File: src/rtl/tdm_demultiplexer_if.sv
// Serial TDM input and eight-channel parallel output bundle for tdm_demultiplexer.
// The master modport drives the serial side; the slave modport is the demultiplexer.
interface tdm_demultiplexer_if;
  logic din;
  logic din_valid;
  logic sync;
  logic d0;
  logic d1;
  logic d2;
  logic d3;
  logic d4;
  logic d5;
  logic d6;
  logic d7;
  logic frame_valid;
  logic err;
  logic busy;

  modport master (
    output din, din_valid, sync,
    input  d0, d1, d2, d3, d4, d5, d6, d7, frame_valid, err, busy
  );

  modport slave (
    input  din, din_valid, sync,
    output d0, d1, d2, d3, d4, d5, d6, d7, frame_valid, err, busy
  );
endinterface

File: src/rtl/tdm_demultiplexer.sv
// Serial TDM frame demultiplexer: 8 one-bit slots, sync marks slot 0, idle timeout abort.
// Optional even-parity beat after slot 7 when TDM_DEMUX_PARITY_EN is defined.
module tdm_demultiplexer #(
  parameter int TIMEOUT = 16
) (
  input logic               clk,
  input logic               rst,
  tdm_demultiplexer_if.slave bus
);

`ifdef TDM_DEMUX_PARITY_EN
  localparam int SHADOW_W = 8;
  typedef enum logic [1:0] {IDLE = 2'd0, COLLECT = 2'd1, PARITY = 2'd2} state_t;
`else
  // Slot 7 goes straight to the outputs, so only slots 0..6 need holding.
  localparam int SHADOW_W = 7;
  typedef enum logic [1:0] {IDLE = 2'd0, COLLECT = 2'd1} state_t;
`endif

  localparam logic [7:0] IDLE_LAST = 8'(TIMEOUT - 1);

  state_t                state_reg, state_next;
  logic [2:0]            slot_reg, slot_next;
  logic [SHADOW_W-1:0]   shadow_reg, shadow_next;
  logic [7:0]            idle_reg, idle_next;
  logic [7:0]            d_reg, d_next;
  logic                  frame_valid_reg, frame_valid_next;
  logic                  err_reg, err_next;
  logic                  store_en;
  logic [2:0]            store_idx;
  logic                  sync_beat;

  assign sync_beat = bus.din_valid & bus.sync;

`ifdef TDM_DEMUX_PARITY_EN
  logic parity_bad;
  assign parity_bad = ^{shadow_reg, bus.din};
`endif

  always_ff @(posedge clk or posedge rst) begin
    if (rst) begin
      state_reg <= IDLE;
    end else begin
      state_reg <= state_next;
    end
  end

  always_comb begin
    state_next       = state_reg;
    slot_next        = slot_reg;
    idle_next        = idle_reg;
    d_next           = d_reg;
    frame_valid_next = 1'b0;
    err_next         = 1'b0;
    store_en         = 1'b0;
    store_idx        = slot_reg;

    if (state_reg == IDLE) begin
      idle_next = '0;
      if (sync_beat) begin
        store_en   = 1'b1;
        store_idx  = 3'd0;
        slot_next  = 3'd1;
        state_next = COLLECT;
      end
    end else if (sync_beat) begin
      // A sync inside a frame aborts it and immediately starts the next one.
      err_next   = 1'b1;
      store_en   = 1'b1;
      store_idx  = 3'd0;
      slot_next  = 3'd1;
      idle_next  = '0;
      state_next = COLLECT;
    end else if (!bus.din_valid) begin
      if (idle_reg == IDLE_LAST) begin
        err_next   = 1'b1;
        idle_next  = '0;
        slot_next  = 3'd0;
        state_next = IDLE;
      end else begin
        idle_next = idle_reg + 8'd1;
      end
    end else begin
      idle_next = '0;
      case (state_reg)
        COLLECT: begin
          store_en  = 1'b1;
          slot_next = slot_reg + 3'd1;
          if (slot_reg == 3'd7) begin
`ifdef TDM_DEMUX_PARITY_EN
            state_next = PARITY;
`else
            d_next           = {bus.din, shadow_reg};
            frame_valid_next = 1'b1;
            state_next       = IDLE;
`endif
          end
        end
`ifdef TDM_DEMUX_PARITY_EN
        PARITY: begin
          slot_next  = 3'd0;
          state_next = IDLE;
          if (parity_bad) begin
            err_next = 1'b1;
          end else begin
            d_next           = shadow_reg;
            frame_valid_next = 1'b1;
          end
        end
`endif
        default: begin
          state_next = IDLE;
        end
      endcase
    end

    shadow_next = shadow_reg;
    for (int i = 0; i < SHADOW_W; i++) begin
      if (store_en && (store_idx == 3'(i))) begin
        shadow_next[i] = bus.din;
      end
    end
  end

  always_ff @(posedge clk or posedge rst) begin
    if (rst) begin
      slot_reg        <= '0;
      shadow_reg      <= '0;
      idle_reg        <= '0;
      d_reg           <= '0;
      frame_valid_reg <= 1'b0;
      err_reg         <= 1'b0;
    end else begin
      slot_reg        <= slot_next;
      shadow_reg      <= shadow_next;
      idle_reg        <= idle_next;
      d_reg           <= d_next;
      frame_valid_reg <= frame_valid_next;
      err_reg         <= err_next;
    end
  end

  assign bus.d0          = d_reg[0];
  assign bus.d1          = d_reg[1];
  assign bus.d2          = d_reg[2];
  assign bus.d3          = d_reg[3];
  assign bus.d4          = d_reg[4];
  assign bus.d5          = d_reg[5];
  assign bus.d6          = d_reg[6];
  assign bus.d7          = d_reg[7];
  assign bus.frame_valid = frame_valid_reg;
  assign bus.err         = err_reg;
  assign bus.busy        = (state_reg != IDLE);

endmodule

File: src/flat_wrapper.sv
// flat-port wrapper written by rule: the top's interface ports become plain ports
module tdm_demultiplexer_flat 
#(
  parameter int TIMEOUT = 16
)
  (clk, rst, bus_din, bus_din_valid, bus_sync, bus_d0, bus_d1, bus_d2, bus_d3, bus_d4, bus_d5, bus_d6, bus_d7, bus_frame_valid, bus_err, bus_busy);
  tdm_demultiplexer_if bus_i ();
  input logic clk;
  input logic rst;
  input wire logic [$bits(bus_i.din)-1:0] bus_din;
  input wire logic [$bits(bus_i.din_valid)-1:0] bus_din_valid;
  input wire logic [$bits(bus_i.sync)-1:0] bus_sync;
  output wire logic [$bits(bus_i.d0)-1:0] bus_d0;
  output wire logic [$bits(bus_i.d1)-1:0] bus_d1;
  output wire logic [$bits(bus_i.d2)-1:0] bus_d2;
  output wire logic [$bits(bus_i.d3)-1:0] bus_d3;
  output wire logic [$bits(bus_i.d4)-1:0] bus_d4;
  output wire logic [$bits(bus_i.d5)-1:0] bus_d5;
  output wire logic [$bits(bus_i.d6)-1:0] bus_d6;
  output wire logic [$bits(bus_i.d7)-1:0] bus_d7;
  output wire logic [$bits(bus_i.frame_valid)-1:0] bus_frame_valid;
  output wire logic [$bits(bus_i.err)-1:0] bus_err;
  output wire logic [$bits(bus_i.busy)-1:0] bus_busy;
  assign bus_i.din = bus_din;
  assign bus_i.din_valid = bus_din_valid;
  assign bus_i.sync = bus_sync;
  assign bus_d0 = bus_i.d0;
  assign bus_d1 = bus_i.d1;
  assign bus_d2 = bus_i.d2;
  assign bus_d3 = bus_i.d3;
  assign bus_d4 = bus_i.d4;
  assign bus_d5 = bus_i.d5;
  assign bus_d6 = bus_i.d6;
  assign bus_d7 = bus_i.d7;
  assign bus_frame_valid = bus_i.frame_valid;
  assign bus_err = bus_i.err;
  assign bus_busy = bus_i.busy;
  tdm_demultiplexer #(.TIMEOUT(TIMEOUT)) u_core (.clk(clk), .rst(rst), .bus(bus_i));
endmodule
File: config.mk
export PLATFORM = asap7
export DESIGN_NAME = tdm_demultiplexer_flat
export DESIGN_NICKNAME = d
export VERILOG_FILES = /design/src/rtl/tdm_demultiplexer_if.sv /design/src/rtl/tdm_demultiplexer.sv /design/src/flat_wrapper.sv
export SDC_FILE = /design/constraint.sdc
export NUM_CORES = 1
export LEC_CHECK = 0
export BUFFER_PORTS_ARGS = -buffer_cell BUFx2_ASAP7_75t_R
export CORE_AREA = 1 1 9.3 11.6
export CORNER = TC
export DETAILED_ROUTE_END_ITERATION = 7
export DIE_AREA = 0 0 10.3 12.6
export MAX_ROUTING_LAYER = M5
export SYNTH_ARGS = -nofsm -noshare
export SYNTH_HDL_FRONTEND = slang
export SYNTH_SLANG_ARGS = --single-unit
export TNS_END_PERCENT = 50
File: constraint.sdc
# times in ps, capacitances in fF
create_clock -name clk -period 540 [get_ports clk]
set_input_delay 81 -clock clk [delete_from_list [all_inputs] [get_ports clk]]
set_output_delay 81 -clock clk [all_outputs]
set_load 2 [all_outputs]
File: asap7_excerpts/config.mk
# From asap7/config.mk (excerpt)
# A value set with ?= is a default, which the design's own settings replace.
export DONT_USE_CELLS          = *x1p*_ASAP7* *xp*_ASAP7*
export DONT_USE_CELLS          += SDF* ICG*
export IO_PLACER_H             ?= M4
export IO_PLACER_V             ?= M5
export MIN_ROUTING_LAYER       ?= M2
export MIN_CLK_ROUTING_LAYER   ?= M4
export MAX_ROUTING_LAYER       ?= M7
File: asap7_excerpts/tech.lef
# From asap7/lef/asap7_tech_1x_201209.lef (excerpt)
LAYER M1
  TYPE ROUTING ;
  DIRECTION VERTICAL ;
  PITCH 0.036 ;
  WIDTH 0.018 ;
END M1
LAYER M2
  TYPE ROUTING ;
  DIRECTION HORIZONTAL ;
  WIDTH 0.018 ;
  PITCH 0.045 0.036 ;
END M2
LAYER M3
  TYPE ROUTING ;
  DIRECTION VERTICAL ;
  PITCH 0.036 ;
  WIDTH 0.018 ;
END M3
LAYER M4
  TYPE ROUTING ;
  DIRECTION HORIZONTAL ;
  PITCH 0.048 ;
  WIDTH 0.024 ;
END M4
LAYER M5
  TYPE ROUTING ;
  DIRECTION VERTICAL ;
  PITCH 0.048 ;
  WIDTH 0.024 ;
END M5
LAYER M6
  TYPE ROUTING ;
  DIRECTION HORIZONTAL ;
  PITCH 0.064 ;
  WIDTH 0.032 ;
END M6
LAYER M7
  TYPE ROUTING ;
  DIRECTION VERTICAL ;
  PITCH 0.064 ;
  WIDTH 0.032 ;
  TYPE ROUTING ;
  DIRECTION VERTICAL ;
END M7
# From asap7/lef/asap7sc7p5t_28_R_1x_220121a.lef (excerpt)
SITE asap7sc7p5t
  CLASS CORE ;
  SIZE 0.054 BY 0.270 ;
END asap7sc7p5t
File: asap7_excerpts/setRC.tcl
# From asap7/setRC.tcl (excerpt)
# kohm/um and fF/um, for estimates until the routed wires are extracted.
set_layer_rc -layer M2 -resistance 4.62311E-02 -capacitance 1.84542E-01
set_layer_rc -layer M3 -resistance 3.63251E-02 -capacitance 1.53955E-01
set_layer_rc -layer M4 -resistance 2.03083E-02 -capacitance 1.89434E-01
set_layer_rc -layer M5 -resistance 1.93005E-02 -capacitance 1.71593E-01
set_layer_rc -layer M6 -resistance 1.18619E-02 -capacitance 1.76146E-01
set_layer_rc -layer M7 -resistance 1.25311E-02 -capacitance 1.47030E-01
set_wire_rc -signal -resistance 3.23151E-02 -capacitance 1.73323E-01
set_wire_rc -clock -resistance 5.13971E-02 -capacitance 1.44549E-01
File: asap7_excerpts/cells.lib
/* Excerpt of the cell library that the flow read, with its values unchanged. Cells: for some kinds
   of gate, the type with the most total area after synthesis (run 1). It also covers part of the
   worst setup path after synthesis (run 1). Delay tables are given for some arcs of that path, cut
   to the rows and columns near its slews and loads. Where several tables fit an arc's edges, the
   slowest sets its delay; tables that set no delay on this path are left out. Units and nominal
   conditions, the same in each file, are given once. Everything else is left out. */
/* asap7/lib/NLDM/asap7sc7p5t_SEQ_RVT_TT_nldm_220123.lib */
library (asap7sc7p5t_SEQ_RVT_TT_nldm_220123) {
  delay_model : table_lookup;
  capacitive_load_unit (1,ff);
  leakage_power_unit : "1pW";
  time_unit : "1ps";
  voltage_unit : "1V";
  nom_temperature : 25;
  nom_voltage : 0.7;
  operating_conditions (PVT_0P7V_25C) {
    process : 1;
    temperature : 25;
    voltage : 0.7;
  }
  lu_table_template (delay_template_7x7) {
    variable_1 : input_net_transition;
    variable_2 : total_output_net_capacitance;
  }
  cell (DFFASRHQNx1_ASAP7_75t_R) {
    area : 0.37908;
    leakage_power () {
      value : 288.555;
    }
    pin (QN) {
      direction : output;
      function : "IQN";
      timing () {
        related_pin : "CLK";
        timing_sense : non_unate;
        timing_type : rising_edge;
        cell_fall (delay_template_7x7) {
          index_1 ("5, 10");
          index_2 ("2.88, 5.76");
          values ( \
            "67.2161, 80.6453", \
            "68.9454, 82.3745" \
          );
        }
      }
    }
    pin (CLK) {
      direction : input;
      capacitance : 0.462899;
    }
    pin (D) {
      direction : input;
      capacitance : 0.561679;
    }
    pin (RESETN) {
      direction : input;
      capacitance : 0.73979;
    }
    pin (SETN) {
      direction : input;
      capacitance : 1.07945;
    }
    ff (IQN,IQNN) {
      clear : "!SETN";
      clocked_on : "CLK";
      next_state : "!D";
      preset : "!RESETN";
    }
  }
}
/* asap7/lib/NLDM/asap7sc7p5t_SIMPLE_RVT_TT_nldm_211120.lib.gz */
library (asap7sc7p5t_SIMPLE_RVT_TT_nldm_211120) {
  lu_table_template (delay_template_7x7_x1) {
    variable_1 : input_net_transition;
    variable_2 : total_output_net_capacitance;
  }
  cell (AND2x2_ASAP7_75t_R) {
    area : 0.08748;
    leakage_power () {
      value : 149.786;
    }
    pin (Y) {
      direction : output;
      function : "(A * B)";
      timing () {
        related_pin : "B";
        timing_sense : positive_unate;
        timing_type : combinational;
        cell_rise (delay_template_7x7_x1) {
          index_1 ("5, 10, 20");
          index_2 ("1.44, 2.88");
          values ( \
            "19.3874, 22.9997", \
            "21.042, 24.6474", \
            "24.0901, 27.6689" \
          );
        }
      }
    }
    pin (A) {
      direction : input;
      capacitance : 0.483326;
    }
    pin (B) {
      direction : input;
      capacitance : 0.526322;
    }
  }
  cell (OR3x1_ASAP7_75t_R) {
    area : 0.08748;
    leakage_power () {
      value : 98.7865;
    }
    pin (Y) {
      direction : output;
      function : "(A) + (B) + (C)";
    }
    pin (A) {
      direction : input;
      capacitance : 0.591509;
    }
    pin (B) {
      direction : input;
      capacitance : 0.553062;
    }
    pin (C) {
      direction : input;
      capacitance : 0.553348;
    }
  }
  cell (OR4x1_ASAP7_75t_R) {
    area : 0.10206;
    pin (Y) {
      direction : output;
      function : "(A) + (B) + (C) + (D)";
      timing () {
        related_pin : "B";
        timing_sense : positive_unate;
        timing_type : combinational;
        cell_fall (delay_template_7x7_x1) {
          index_1 ("40, 80");
          index_2 ("1.44, 2.88, 5.76");
          values ( \
            "46.2311, 52.866, 63.899", \
            "53.6617, 60.4896, 71.8317" \
          );
        }
      }
      timing () {
        related_pin : "D";
        timing_sense : positive_unate;
        timing_type : combinational;
        cell_fall (delay_template_7x7_x1) {
          index_1 ("10, 20, 40, 80");
          index_2 ("1.44, 2.88");
          values ( \
            "41.7428, 48.3407", \
            "43.6281, 50.2253", \
            "47.0284, 53.5922", \
            "52.0525, 58.8766" \
          );
        }
      }
    }
    pin (A) {
      direction : input;
      capacitance : 0.596175;
    }
    pin (B) {
      direction : input;
      capacitance : 0.551855;
    }
    pin (C) {
      direction : input;
      capacitance : 0.547777;
    }
    pin (D) {
      direction : input;
      capacitance : 0.567232;
    }
  }
  cell (XOR2x2_ASAP7_75t_R) {
    area : 0.16038;
    pin (Y) {
      direction : output;
      function : "(A * !B) + (!A * B)";
      timing () {
        related_pin : "B";
        timing_sense : negative_unate;
        timing_type : combinational;
        when : "A";
        cell_rise (delay_template_7x7_x1) {
          index_1 ("10, 20");
          index_2 ("1.44, 2.88");
          values ( \
            "34.2749, 38.0655", \
            "37.7394, 41.5295" \
          );
        }
      }
    }
    pin (A) {
      direction : input;
      capacitance : 0.920837;
    }
    pin (B) {
      direction : input;
      capacitance : 0.972031;
    }
  }
}
# ---- Word level (Yosys, flattened, before mapping)
# Index checks and enable logic that the tools add are counted.
dict set report totals {
  n_memories 0
  input_bits 5
  mem_bits_rw 0
  romBits 0
  latch_bits 0
  regBits 30
  output_inout_bits 11
  elab_cells 76
}
dict set report classes {
  bitwise 3
  reduce_logical 14
  n_eq_ne 12
  n_div 0
  n_shift 0
  mul 0
  addsub 2
  muxes 32
  magnitude_cmp 0
}
# cell n
set op_table {}
lappend op_table {{2-to-1 mux 8 bit} 4}
lappend op_table {{2-to-1 mux 3 bit} 7}
lappend op_table {{2-to-1 mux 1 bit} 14}
lappend op_table {{2-to-1 mux 2 bit} 7}
lappend op_table {{== test 3 bit (second input constant)} 4}
lappend op_table {{adder 8 x 1 -> 8 bit (second input constant)} 1}
lappend op_table {{== test 8 x 4 -> 1 bit (second input constant)} 1}
lappend op_table {{logical AND 1 bit} 7}
lappend op_table {{== test 3 x 2 -> 1 bit (second input constant)} 2}
lappend op_table {{AND reduction 3 bit} 2}
lappend op_table {{AND reduction 5 bit} 1}
lappend op_table {{!= test 4 x 2 -> 1 bit (second input constant)} 1}
lappend op_table {{adder 3 x 1 -> 3 bit (second input constant)} 1}
lappend op_table {{== test 3 x 1 -> 1 bit (second input constant)} 1}
lappend op_table {{zero test 3 bit} 1}
lappend op_table {{!= test 3 x 1 -> 1 bit (second input constant)} 1}
lappend op_table {{nonzero test 3 bit} 1}
lappend op_table {{== test 2 x 1 -> 1 bit (second input constant)} 1}
lappend op_table {{zero test 2 bit} 1}
lappend op_table {{!= test 2 x 1 -> 1 bit (second input constant)} 1}
lappend op_table {{NOT 1 bit} 2}
lappend op_table {{nonzero test 2 bit} 1}
lappend op_table {{AND 1 bit} 1}

# ---- Longest topological paths before layout
# Gate-level depths: netlist (run 1).
dict set report depth {
  depth_word 6
  mapped_depth 6
  mapped_depth_nobuf 4
}

# ---- Least setup slack after synthesis (run 1)
# Ideal clock, no wire load.
dict set report synth_timing {
  kind {reg-to-reg}
  startpoint {register u_core.idle_reg[1]}
  endpoint {register u_core.idle_reg[7]}
  setup_ps 18.9
  path_buffers 0
  arrival_time_ps 227.2
  path_stages_with_launch 5
  setup_slack_ps 293.9
  synth_period_minus_slack_ps 246.1
  required_ps 521.1
  path_cell_list {DFFASRHQNx1 -> OR4x1 -> OR4x1 -> XOR2x2 -> AND2x2}
}
dict set report synth_between {
  elab_chain_cells 5
  elab_cells_between_ends 6
  classes_between {1 x add/sub; 1 x eq/ne; 4 x mux}
}
# element line_no
set synth_lines {}
lappend synth_lines {{start: declaration} tdm_demultiplexer.sv:25} ;# logic [7:0] idle_reg, idle_next;
lappend synth_lines {{start signal: assignment} tdm_demultiplexer.sv:136} ;# idle_reg <= idle_next;
lappend synth_lines {{adder 8 x 1 -> 8 bit or == test 8 x 4 -> 1 bit (tied branches)} {tdm_demultiplexer.sv:81, tdm_demultiplexer.sv:75}}
lappend synth_lines {{2-to-1 mux 8 bit (*)} tdm_demultiplexer.sv:75} ;# if (idle_reg == IDLE_LAST) begin
lappend synth_lines {{2-to-1 mux 8 bit (*)} tdm_demultiplexer.sv:74} ;# end else if (!bus.din_valid) begin
lappend synth_lines {{2-to-1 mux 8 bit (*)} tdm_demultiplexer.sv:66} ;# end else if (sync_beat) begin
lappend synth_lines {{2-to-1 mux 8 bit (*)} tdm_demultiplexer.sv:58} ;# if (state_reg == IDLE) begin
lappend synth_lines {{via u_core.idle_next[7]} tdm_demultiplexer.sv:25}
# Mark *: on every way through the listed nets, which the timed path passes. The rest lies on a longest branch.
# A chain may end at the register's enable or synchronous reset.

# ---- Worst setup path in the final report (run 1)
dict set report layout_timing {
  startpoint {register u_core.state_reg[0]}
  endpoint {output bus_busy}
}
dict set report layout_between {
  elab_chain_cells 1
}
# element line_no
set layout_lines {}
lappend layout_lines {{start: declaration} tdm_demultiplexer.sv:22} ;# state_t state_reg, state_next;
lappend layout_lines {{start signal: assignment} tdm_demultiplexer.sv:44} ;# state_reg <= state_next;
lappend layout_lines {{nonzero test 2 bit} tdm_demultiplexer.sv:153} ;# assign bus.busy = (state_reg != IDLE);
lappend layout_lines {{end: declaration} flat_wrapper.sv:23} ;# output wire logic [$bits(bus_i.busy)-1:0] bus_busy;
# No other way between the ends.

# ---- The excerpt's cells in the synthesized netlist (run 1)
# cell n total_area_um2
set synth_cells_by_type {}
lappend synth_cells_by_type {DFFASRHQNx1 29 10.993}
lappend synth_cells_by_type {AND2x2 15 1.312}
lappend synth_cells_by_type {OR3x1 15 1.312}
lappend synth_cells_by_type {OR4x1 4 0.408}
lappend synth_cells_by_type {XOR2x2 2 0.321}
lappend synth_cells_by_type {{other types (19)} 74 6.605}
lappend synth_cells_by_type {total 139 20.951}

# ---- Worst setup path after synthesis (run 1), arc by arc
# Ideal clock, no wire load.
dict set report synth_launch {
  kind {reg-to-reg}
  launch_clock_arrival_ps 0.0
}
# cell arc edge_in_out in_slew_ps load_cap_fF cell_delay_ps
set synth_arcs {}
lappend synth_arcs {DFFASRHQNx1 {CLK -> QN} {rise -> fall} 0.0 4.30 72.1}
lappend synth_arcs {OR4x1 {B -> Y} {fall -> fall} 47.2 3.22 55.5}
lappend synth_arcs {OR4x1 {D -> Y} {fall -> fall} 31.3 1.51 45.8}
lappend synth_arcs {XOR2x2 {B -> Y} {fall -> rise} 19.8 0.53 35.3}
lappend synth_arcs {AND2x2 {B -> Y} {rise -> rise} 8.9 0.56 18.5}
dict set report synth_path_end {
  arrival_time_ps 227.2
  required_ps 521.1
  setup_slack_ps 293.9
}

==> results of run 1 <==
## metrics by stage
step | cells | setup slack [ps] | hold WS, ps | util | power [uW]
global placement | 254 | 250.7 | 59.88 | 0.2953 | 151.0
finish | 262 | 249.5 | 55.55 | 0.3062 | 199.9
global route | 262 | 242.3 | 56.19 | 0.3062 | 208.6
floorplan | 167 | 293.9 | 58.24 | - | 139.9
CTS | 262 | 249.5 | 55.23 | 0.3062 | 201.9
detailed placement | 254 | 247.4 | 60.32 | 0.2953 | 151.7
## cell usage after synthesis
cell	instances	share of area
AOI21x1	8	0.045
OR4x1	4	0.019
OAI21x1	8	0.045
NOR3x1	1	0.0077
BUFx2	1	0.0035
NOR2x1	1	0.0042
DFFASRHQNx1	29	0.52
TIEHIx1	1	0.0021
OR5x1	1	0.0056
NAND2x1	9	0.038
BUFx3	1	0.0042
BUFx6f	2	0.014
AO21x1	1	0.0042
AND2x2	15	0.063
OA21x2	3	0.015
INVx6	1	0.0056
XOR2x2	2	0.015
AO31x2	1	0.011
OA211x2	3	0.017
AND3x1	7	0.029
OR2x2	4	0.017
INVx1	19	0.040
OR3x1	15	0.063
AND4x1	2	0.0097
## worst paths after layout
path | cells after the start | to | slack (ps)
max | 2 | bus_busy | 250
min | 1 | u_core.d_reg[6]$_DFFE_PP0P_ | 56
max reg2reg | 4 | u_core.d_reg[3]$_DFFE_PP0P_ | 255
min reg2reg | 1 | u_core.d_reg[6]$_DFFE_PP0P_ | 56
max in group asynchronous | 2 | u_core.idle_reg[0]$_DFF_PP0_ | 410
min in group asynchronous | 2 | u_core.d_reg[7]$_DFFE_PP0P_ | 88
## power groups by stage
stage,Sequential [uW],Clock [uW],Combinational (uW)
2_1_floorplan,89.5,0,50.5
3_3_place_gp,93.6,0,57.4
3_5_place_dp,93.7,0,58.0
4_1_cts,91.7,52.1,58.1
5_1_grt,92.8,54.6,61.2
6_report,91.4,51.1,57.4
## layout make-up
class	count	area [um2]
multi-input cells	85	8.515
inverters	20	0.9477
fillers	419	58.82
repair buffers	15	1.094
tie cells	29	1.268
well taps	76	2.216
clock buffers	8	0.9185
flip-flops and latches	29	10.99
## cells by family after synthesis
| kind of cell | share of synthesized area |
|---|---|
| simple gates | 0.2554 |
| xor+xnor | 0.01531 |
| compound gates | 0.1357 |
| flops | 0.5247 |
| buf+inv | 0.06681 |
| other cells | 0.002088 |
## metal layers
| layer | GRT usage | routed length [um] | vias up |
|---|---|---|---|
| M1 | - | - | 520 |
| M2 | 0.06700 | 129 | 708 |
| M3 | 0.06555 | 168 | 49 |
| M4 | 0.01406 | 20 | 13 |
| M5 | 0.01670 | 14 | 0 |
| M6 | - | 0 | 0 |
| M7 | - | 0 | - |
## layout by cell type (no fill, tap or decap), types with 7 or more instances in the layout
cell type	count
AND2x2	15
TIEHIx1	29
OAI21x1	8
OR3x1	15
DFFASRHQNx1	29
AND3x1	7
AOI21x1	8
BUFx2	20
NAND2x1	9
INVx1	19
==> results.md, run 1 <==
* number of H-tree levels: 2
* Setup Crit Path Kind: reg2out
* Clk network pwr share: 0.256
* cells along the critical path: INVx1 > BUFx2
* starting DRC count in detailed routing: 23
* final weighted congestion of routability-driven global placement: 0.4900
* leakage power of the design: 0.01669 uW
* summed instance area of the synthesized netlist: 20.95 um2
* CTS tree: built
* starting utilization of the core area: 0.2472
* post-route DRC violation count: 0
* Sequential Power Share: 0.457
* count of TritonRoute iterations in the first routing pass: 2
* power dissipated by switching net loads: 65.13 uW
* CP Buf/Inv Count: 2
* count of port buffers added during placement: 15
* hold path startpoint: u_core.shadow_reg[6]$_DFFE_PP0P_
* internal power summed over all cells: 134.7 uW
* Post-CTS Setup Inserts: 0
* Post-CTS Hold Buffers: 0
* fraction of layout cells with a size suffix above 1: 0.2796
* number of maximum-capacitance violations: 0
* YS warnings: 1
* die boundary width: 10.30 um
* achievable clock frequency: 3443 MHz
* maximum fanout along the worst path: 8
* Comb power frac: 0.287
* Power Dens Cells: 7701 nW/um2
* clock-pin slew of the registers on the worst-case setup and hold paths: 28 ps
* sort of element at the start of the critical path: register
* fin crit share: 0.5379
* data arrival time at the worst-slack endpoint: 209 ps
* count of endpoints failing hold in the final timing report: 0
* total core area: 84.77 um2
* Worst-Margin Slew: 244.2 ps
* number of instances resized during post-cts repair: 0
* final-report setup violation count: 0
* clock latency at the later pin of the worst-skew pair: 50 ps
* shortest clock period the worst path allows after layout: 290.5 ps
* delay-heaviest family, CP: flip-flops
* proportion of total power due to net switching: 0.3259
* status: finished clean
* portion of the post-synthesis area used by sequential elements: 0.5247
* number of clock sinks: 29
* remaining global-route overflow: 0
* routed wirelength normalized by instance count: 1.267 um
* Slew HR: 0.2370
* RSZ-0062 raised after global routing: false
* post-synthesis cell type count: 24
* routed vias: 1290
* number of placement rows: 38
* startpoint of the most critical setup path: u_core.state_reg[0]$_DFFE_PP0P_
* wire length of the first global-routing pass: 562 um
* buffer cell driving the clock tree root: BUFx2
* number of standard cells after synthesis: 139
* overall die area: 129.8 um2
* Tightest Hold Check Type: reg2reg
* flip-flop and latch count after synthesis: 29
* vias per cell: 4.924
* standard cell area after detailed placement: 25.03 um2
* element type at the critical path end: output pin
* number of global-route vias before repair: 1227
* area of all placed cells without fillers: 25.95 um2
* Area growth syn-to-layout: 23.87%
* Slowest Stage Delay on Critical Path: 90 ps
* Boundary Pins: 16
* Max stage delay cell, worst path: DFFASRHQNx1
* maximum number of pins on one net before global-route repair: 30
* Die Height: 12.60 um
* # nets final: 190
* detailed placement HPWL: 247.9 um
* Worst EP required: 459 ps
* CTS buffer count: 5
* remaining number of nets flagged by the antenna check after routing: 0
* syn avg cell area: 0.1507 um2
* deepest clock path buffer count: 2
* worst IR drop on VDD: 1387 uV
* Post-Route Setup TNS: 0 ps
* total routed wirelength: 332 um
* Clock Skews: 3.860 ps
* GR Util All Layers: 0.04331
* Reg-to-Reg Start: u_core.slot_reg[0]$_DFFE_PP0P_
* fin. max-slew vios: 0
* count of antenna diodes in the layout: 0
Power figures use the tool's default switching activity.
==> run 2, diff against run 1 <==
==> constraint.sdc (replaced) <==
# times in ps, capacitances in fF
create_clock -name clk -period 240 [get_ports clk]
set_input_delay 36 -clock clk [delete_from_list [all_inputs] [get_ports clk]]
set_output_delay 36 -clock clk [all_outputs]
set_load 2 [all_outputs]
==> run 2 against run 1 <==
Compared with the run above: first-iteration DRC count up 13%; setup slack lost 240 ps; worst hold slack worse by 43 ps; die area did not move; critical path type is now reg2reg.
==> results.md, run 2 (synthesized netlist as in run 1, its figures left out) <==
* status: finished clean
* Slew HR: 0.7186, +0.4816
* maximum fanout along the worst path: 2, -6
* number of H-tree levels: 2, unchanged
* achievable clock frequency: 4385 MHz
* final-report setup violation count: 0, unchanged
* wire length of the first global-routing pass: 605 um, +7.7%
* Clk network pwr share: 0.251, -0.005
* fin crit share: 0.9503
* Reg2Reg Depth: 4, unchanged
* CTS tree: built
* CTS buffer count: 5, unchanged
* clock latency at the later pin of the worst-skew pair: 50 ps, about the same
* Slowest Stage Delay on Critical Path: 66 ps, -24 ps
* power dissipated by switching net loads: 149.6 uW, +130%
* element type at the critical path end: register
* startpoint of the most critical setup path: u_core.idle_reg[2]$_DFF_PP0_
* starting DRC count in detailed routing: 26, +13%
* routed wirelength normalized by instance count: 1.236 um, -2.4%
* remaining number of nets flagged by the antenna check after routing: 0, unchanged
* deepest clock path buffer count: 2, unchanged
* count of TritonRoute iterations in the first routing pass: 2, unchanged
* overall die area: 129.8 um2, unchanged
* proportion of total power due to net switching: 0.3247, -0.001180
* critical register-to-register path endpoint: u_core.idle_reg[7]$_DFF_PP0_
* Worst EP required: 272 ps, -187 ps
* number of placement rows: 38, unchanged
* Clock Skews: 5.215 ps, +1.354 ps
* number of clock sinks: 29, unchanged
* count of endpoints failing hold in the final timing report: 0, unchanged
* Setup Crit Path Kind: reg2reg
* shortest clock period the worst path allows after layout: 228.1 ps
* GR Util All Layers: 0.04560, +0.002293
* final weighted congestion of routability-driven global placement: 0.5381, +9.8%
* leakage power of the design: 0.01902 uW, +14%
* buffer cell driving the clock tree root: BUFx2
* maximum number of pins on one net before global-route repair: 30, unchanged
* Worst-Margin Slew: 90.05 ps, -154.1 ps
* Sequential Power Share: 0.427, -0.030
* internal power summed over all cells: 311.1 uW, +130%
* vias per cell: 5.007, +1.7%
* count of port buffers added during placement: 15, unchanged
* total core area: 84.77 um2, unchanged
* total routed wirelength: 340 um, +2.4%
* Die Height: 12.60 um, unchanged
* fin. max-slew vios: 0, unchanged
* share of the core filled with cells: 0.3204, +0.01428
* flop2flop setup slack: 12 ps, -243 ps
* starting utilization of the core area: 0.2472, unchanged
* Reg-to-Reg Start: u_core.idle_reg[2]$_DFF_PP0_
* detailed placement HPWL: 258.6 um, +4.3%
* delay-heaviest family, CP: simple AND/OR/NAND/NOR gates
* Comb power frac: 0.321, +0.034
* # nets final: 203, +6.8%
* number of maximum-capacitance violations: 0, unchanged
* cells along the critical path: OR4x1 > OR4x1 > XOR2x2 > AND2x2
* routed vias: 1377, +6.7%
* sort of element at the start of the critical path: register
* highest-count cells in the layout ignoring fill and taps: DFFASRHQNx1 (29), TIEHIx1 (29), BUFx2 (20), INVx1 (18)
* post-route DRC violation count: 0, unchanged
* remaining global-route overflow: 0, unchanged
* Tightest Hold Check Type: in2async
* Power Dens Cells: 16960 nW/um2, +120%
* standard cell area after detailed placement: 26.14 um2, +4.4%
* number of global-route vias before repair: 1334, +8.7%
* area of all placed cells without fillers: 27.16 um2, +4.7%
* Area growth syn-to-layout: 29.65%
* Boundary Pins: 16, unchanged
* worst IR drop on VDD: 3983 uV, +190%
* cell with the most instances on the worst path: OR4x1
* fraction of layout cells with a size suffix above 1: 0.3317, +0.05209
* Post-CTS Hold Buffers: 0, unchanged
* CP Buf/Inv Count: 0, -2
* clock-pin slew of the registers on the worst-case setup and hold paths: 29 ps, +2 ps
* count of antenna diodes in the layout: 0, unchanged
* RSZ-0062 raised after global routing: false
* Max stage delay cell, worst path: DFFASRHQNx1
* die boundary width: 10.30 um, unchanged
* data arrival time at the worst-slack endpoint: 260 ps, +51 ps
-- run 2: cell count changes in the layout (fill, tap and decap cells not counted) --
cell    before  now
BUFx3        0   12
BUFx6f       0    1
INVx1       19   18
INVx2        0    1
-- run 2: worst min-delay path, cell delays in order --
cell and delay [ps]:
BUFx2 15, INVx1 7, BUFx3 43
-- run 2: how the worst max path moves through the flow --
stage | cells past startpoint | slack (ps) | end
global placement | 5 | 17 | u_core.idle_reg[5]$_DFF_PP0_
detailed placement | 5 | 16 | u_core.d_reg[5]$_DFFE_PP0P_
floorplan | 4 | -3 | u_core.idle_reg[7]$_DFF_PP0_
global route | 5 | 6 | u_core.idle_reg[5]$_DFF_PP0_
CTS | 3 | 7 | bus_busy
finish | 4 | 12 | u_core.idle_reg[7]$_DFF_PP0_
-- run 2: cell type report --
| type | instances | area [um2] |
|---|---|---|
| flip-flops and latches | 29 | 10.99 |
| repair buffers | 28 | 2.289 |
| multi-input cells | 85 | 8.515 |
| well taps | 76 | 2.216 |
| clock buffers | 8 | 0.9185 |
| inverters | 20 | 0.9623 |
| tie cells | 29 | 1.268 |
| fillers | 425 | 57.61 |
-- run 2: power by group through the flow --
stage,Sequential [uW],Combinational (uW),Clock (uW)
finish,197,148,116
global route,200,157,122
CTS,198,149,117
detailed placement,202,148,0
global placement,202,146,0
floorplan,201,114,0
-- run 2: stage by stage --
stage	hold WS [ps]	power, uW	worst slack, ps	instances	setup TNS (ps)
after global placement	60.71	348.5	17.41	266	0
after global routing	13.13	479.1	5.612	275	0
final	12.63	460.6	11.93	275	0
after detailed placement	61.24	350.0	16.28	266	0
after CTS	14.32	464.2	7.016	275	0
after floorplan	43.90	314.9	-2.674	167	-2.674
-- run 2: what timing repair did --
action	CTS	global route
setup endpoints to repair	1	1
pin swaps	0	0
resized for setup	0	1
setup buffers	1	0
-- run 2: per-layer routing --
metal	vias up	routed length, um	track usage
M3	51	179	0.07185
M5	0	9	0.01103
M1	546	-	-
M6	0	0	-
M4	15	19	0.01528
M2	765	131	0.07250
M7	-	0	-
==> run 3, diff against run 2 <==
--- a/config.mk
+++ b/config.mk
@@ -8,9 +8,11 @@
 export BUFFER_PORTS_ARGS = -buffer_cell BUFx2_ASAP7_75t_R
 export CORE_AREA = 1 1 9.3 11.6
 export CORNER = TC
+export CTS_CLUSTER_SIZE = 28
 export DETAILED_ROUTE_END_ITERATION = 7
 export DIE_AREA = 0 0 10.3 12.6
 export MAX_ROUTING_LAYER = M5
+export RECOVER_POWER = 100
 export SYNTH_ARGS = -nofsm -noshare
 export SYNTH_HDL_FRONTEND = slang
 export SYNTH_SLANG_ARGS = --single-unit
==> run 3 against run 2 <==
Compared with the run above: sequential power is essentially flat; via count shrank 0.80%; design area shrank 0.32%; flip-flop and latch count is the same; combinational power is essentially flat; critical endpoint is now u_core.d_reg[7]$_DFFE_PP0P_; highest routed layer unchanged.
==> results.md, run 3 (synthesized netlist as in run 1, its figures left out) <==
* Comb power frac: 0.320, about the same
* routed vias: 1366, -0.80%
* count of port buffers added during placement: 15, unchanged
* CTS buffer count: 5, unchanged
* buffer cell driving the clock tree root: BUFx2
* fin crit share: 0.9535, +0.003249
* Clock Skews: 5.113 ps, -0.1022 ps
* power dissipated by switching net loads: 149.3 uW, -0.15%
* routed wirelength normalized by instance count: 1.225 um, -0.88%
* CTS tree: built
* Slew HR: 0.6021, -0.1165
* Worst EP required: 274 ps, +2 ps
* number of cells after detailed placement: 266, unchanged
* count of TritonRoute iterations in the first routing pass: 2, unchanged
* detailed placement HPWL: 258.6 um, unchanged
* overall die area: 129.8 um2, unchanged
* Die Height: 12.60 um, unchanged
* final weighted congestion of routability-driven global placement: 0.5381, unchanged
* Clk network pwr share: 0.252, about the same
* Area growth syn-to-layout: 29.23%
* achievable clock frequency: 4370 MHz, -0.34%
* number of maximum-capacitance violations: 0, unchanged
* internal power summed over all cells: 310.4 uW, -0.22%
* Boundary Pins: 16, unchanged
* Sequential Power Share: 0.428, about the same
* number of fill cells in the layout: 427, +0.47%
* leakage power of the design: 0.01876 uW, -1.3%
* fin. max-slew vios: 0, unchanged
* Post-CTS Hold Buffers: 0, unchanged
* Setup Crit Path Kind: reg2reg
* number of placement rows: 38, unchanged
* Worst-Margin Slew: 127.3 ps, +37.28 ps
* Power Dens Cells: 16980 nW/um2, +0.13%
* clock-pin slew of the registers on the worst-case setup and hold paths: 28 ps, -2 ps
* highest-count cells in the layout ignoring fill and taps: DFFASRHQNx1 (29), TIEHIx1 (29), BUFx2 (23), INVx1 (18)
* count of antenna diodes in the layout: 0, unchanged
* wire length on M2: 129 um, -1.5%
* total routed wirelength: 337 um, -0.88%
* RSZ-0062 raised after global routing: false
* proportion of total power due to net switching: 0.3248, about the same
* number of global-route vias before repair: 1334, unchanged
* die boundary width: 10.30 um, unchanged
* worst IR drop on VDD: 3986 uV, about the same
* remaining global-route overflow: 0, unchanged
* vias per cell: 4.967, -0.80%
* shortest clock period the worst path allows after layout: 228.8 ps, +0.7798 ps
* GR Util All Layers: 0.04560, unchanged
* total length of routed M4 wires: 22 um, +16%
* number of H-tree levels: 2, unchanged
* status: finished clean
* starting DRC count in detailed routing: 27, +3.8%
* total core area: 84.77 um2, unchanged
* wire length of the first global-routing pass: 605 um, unchanged
* fraction of layout cells with a size suffix above 1: 0.3317, unchanged
* data arrival time at the worst-slack endpoint: 263 ps, +3 ps
* element type at the critical path end: register
* final-report setup violation count: 0, unchanged
* clock latency at the later pin of the worst-skew pair: 50 ps, about the same
* number of clock sinks: 29, unchanged
* maximum fanout along the worst path: 10, +8
* count of endpoints failing hold in the final timing report: 0, unchanged
* starting utilization of the core area: 0.2472, unchanged
* Tightest Hold Check Type: in2reg
* remaining number of nets flagged by the antenna check after routing: 0, unchanged
* sort of element at the start of the critical path: register
* maximum number of pins on one net before global-route repair: 30, unchanged
* final instance count without filler cells: 275, unchanged
* deepest clock path buffer count: 2, unchanged
* # nets final: 203, unchanged
* post-route DRC violation count: 0, unchanged
* share of the core filled with cells: 0.3194, -0.001032
* Routed M3 length: 176 um, -1.7%
==> run 3: cell types whose count changed in the layout (fill, tap and decap cells not counted) <==
cell   change
INVx6      -1
BUFx3      -3
BUFx2      +3
INVx3      +1
==> run 3: stage by stage <==
| stage | setup WS, ps | instance area (um2) | setup TNS, ps | total power, uW | hold WS [ps] |
|---|---|---|---|---|---|
| 6_report | 11.16 | 27.08 | 0 | 459.7 | 15.08 |
| 5_1_grt | 4.525 | 27.08 | 0 | 478.3 | 13.13 |
| 4_1_cts | 7.016 | 27.15 | 0 | 464.2 | 14.32 |
| 3_5_place_dp | 16.28 | 26.14 | 0 | 350.0 | 61.24 |
| 3_3_place_gp | 17.41 | 26.14 | 0 | 348.5 | 60.71 |
| 2_1_floorplan | -2.674 | 22.18 | -2.674 | 314.9 | 43.90 |
==> run 3: final cells by class <==
class / count / area (um2) / area share
clock buffers: 8 / 0.9185 / 0.03393
inverters: 20 / 0.9185 / 0.03393
multi-input cells: 85 / 8.515 / 0.3145
flip-flops and latches: 29 / 10.99 / 0.4060
well taps: 76 / 2.216 / 0.08185
tie cells: 29 / 1.268 / 0.04685
repair buffers: 28 / 2.245 / 0.08293
==> run 3: repair_timing <==
action	CTS	global route
cloned	0	0
setup buffers	1	0
resized for setup	0	1
endpoints found under the setup margin	1	1
==> run 3: final timing paths <==
path / start / end / slack [ps] / depth (start not counted)
max: u_core.slot_reg[1]$_DFFE_PP0P_ / u_core.d_reg[7]$_DFFE_PP0P_ / 11 / 5
min: bus_din / u_core.shadow_reg[0]$_DFFE_PP0P_ / 15 / 2
max reg2reg: u_core.slot_reg[1]$_DFFE_PP0P_ / u_core.d_reg[7]$_DFFE_PP0P_ / 11 / 5
min reg2reg: u_core.shadow_reg[4]$_DFFE_PP0P_ / u_core.d_reg[4]$_DFFE_PP0P_ / 56 / 1
max in group asynchronous: rst / u_core.slot_reg[0]$_DFFE_PP0P_ / 181 / 3
min in group asynchronous: rst / u_core.shadow_reg[4]$_DFFE_PP0P_ / 25 / 3
==> run 3: power by group through the flow <==
| stage | clock, uW | sequential, uW | combinational (uW) |
|---|---|---|---|
| 2_1_floorplan | 0 | 201 | 114 |
| 3_3_place_gp | 0 | 202 | 146 |
| 3_5_place_dp | 0 | 202 | 148 |
| 4_1_cts | 117 | 198 | 149 |
| 5_1_grt | 122 | 200 | 156 |
| 6_report | 116 | 197 | 147 |
==> run 3: per-layer routing <==
metal,global-route usage,vias to the layer above,share of wire
M7,-,-,0
M6,-,0,0
M5,0.01103,0,0.027
M4,0.01528,15,0.065
M3,0.07185,63,0.52
M2,0.07250,742,0.38
M1,-,546,-
==> run 3: critical path, cell delays in order, from the launching register on <==
cell and delay, ps:
DFFASRHQNx1 64, OR2x2 30, OR5x1 51, BUFx6f 25
INVx3 18, OA21x2 25
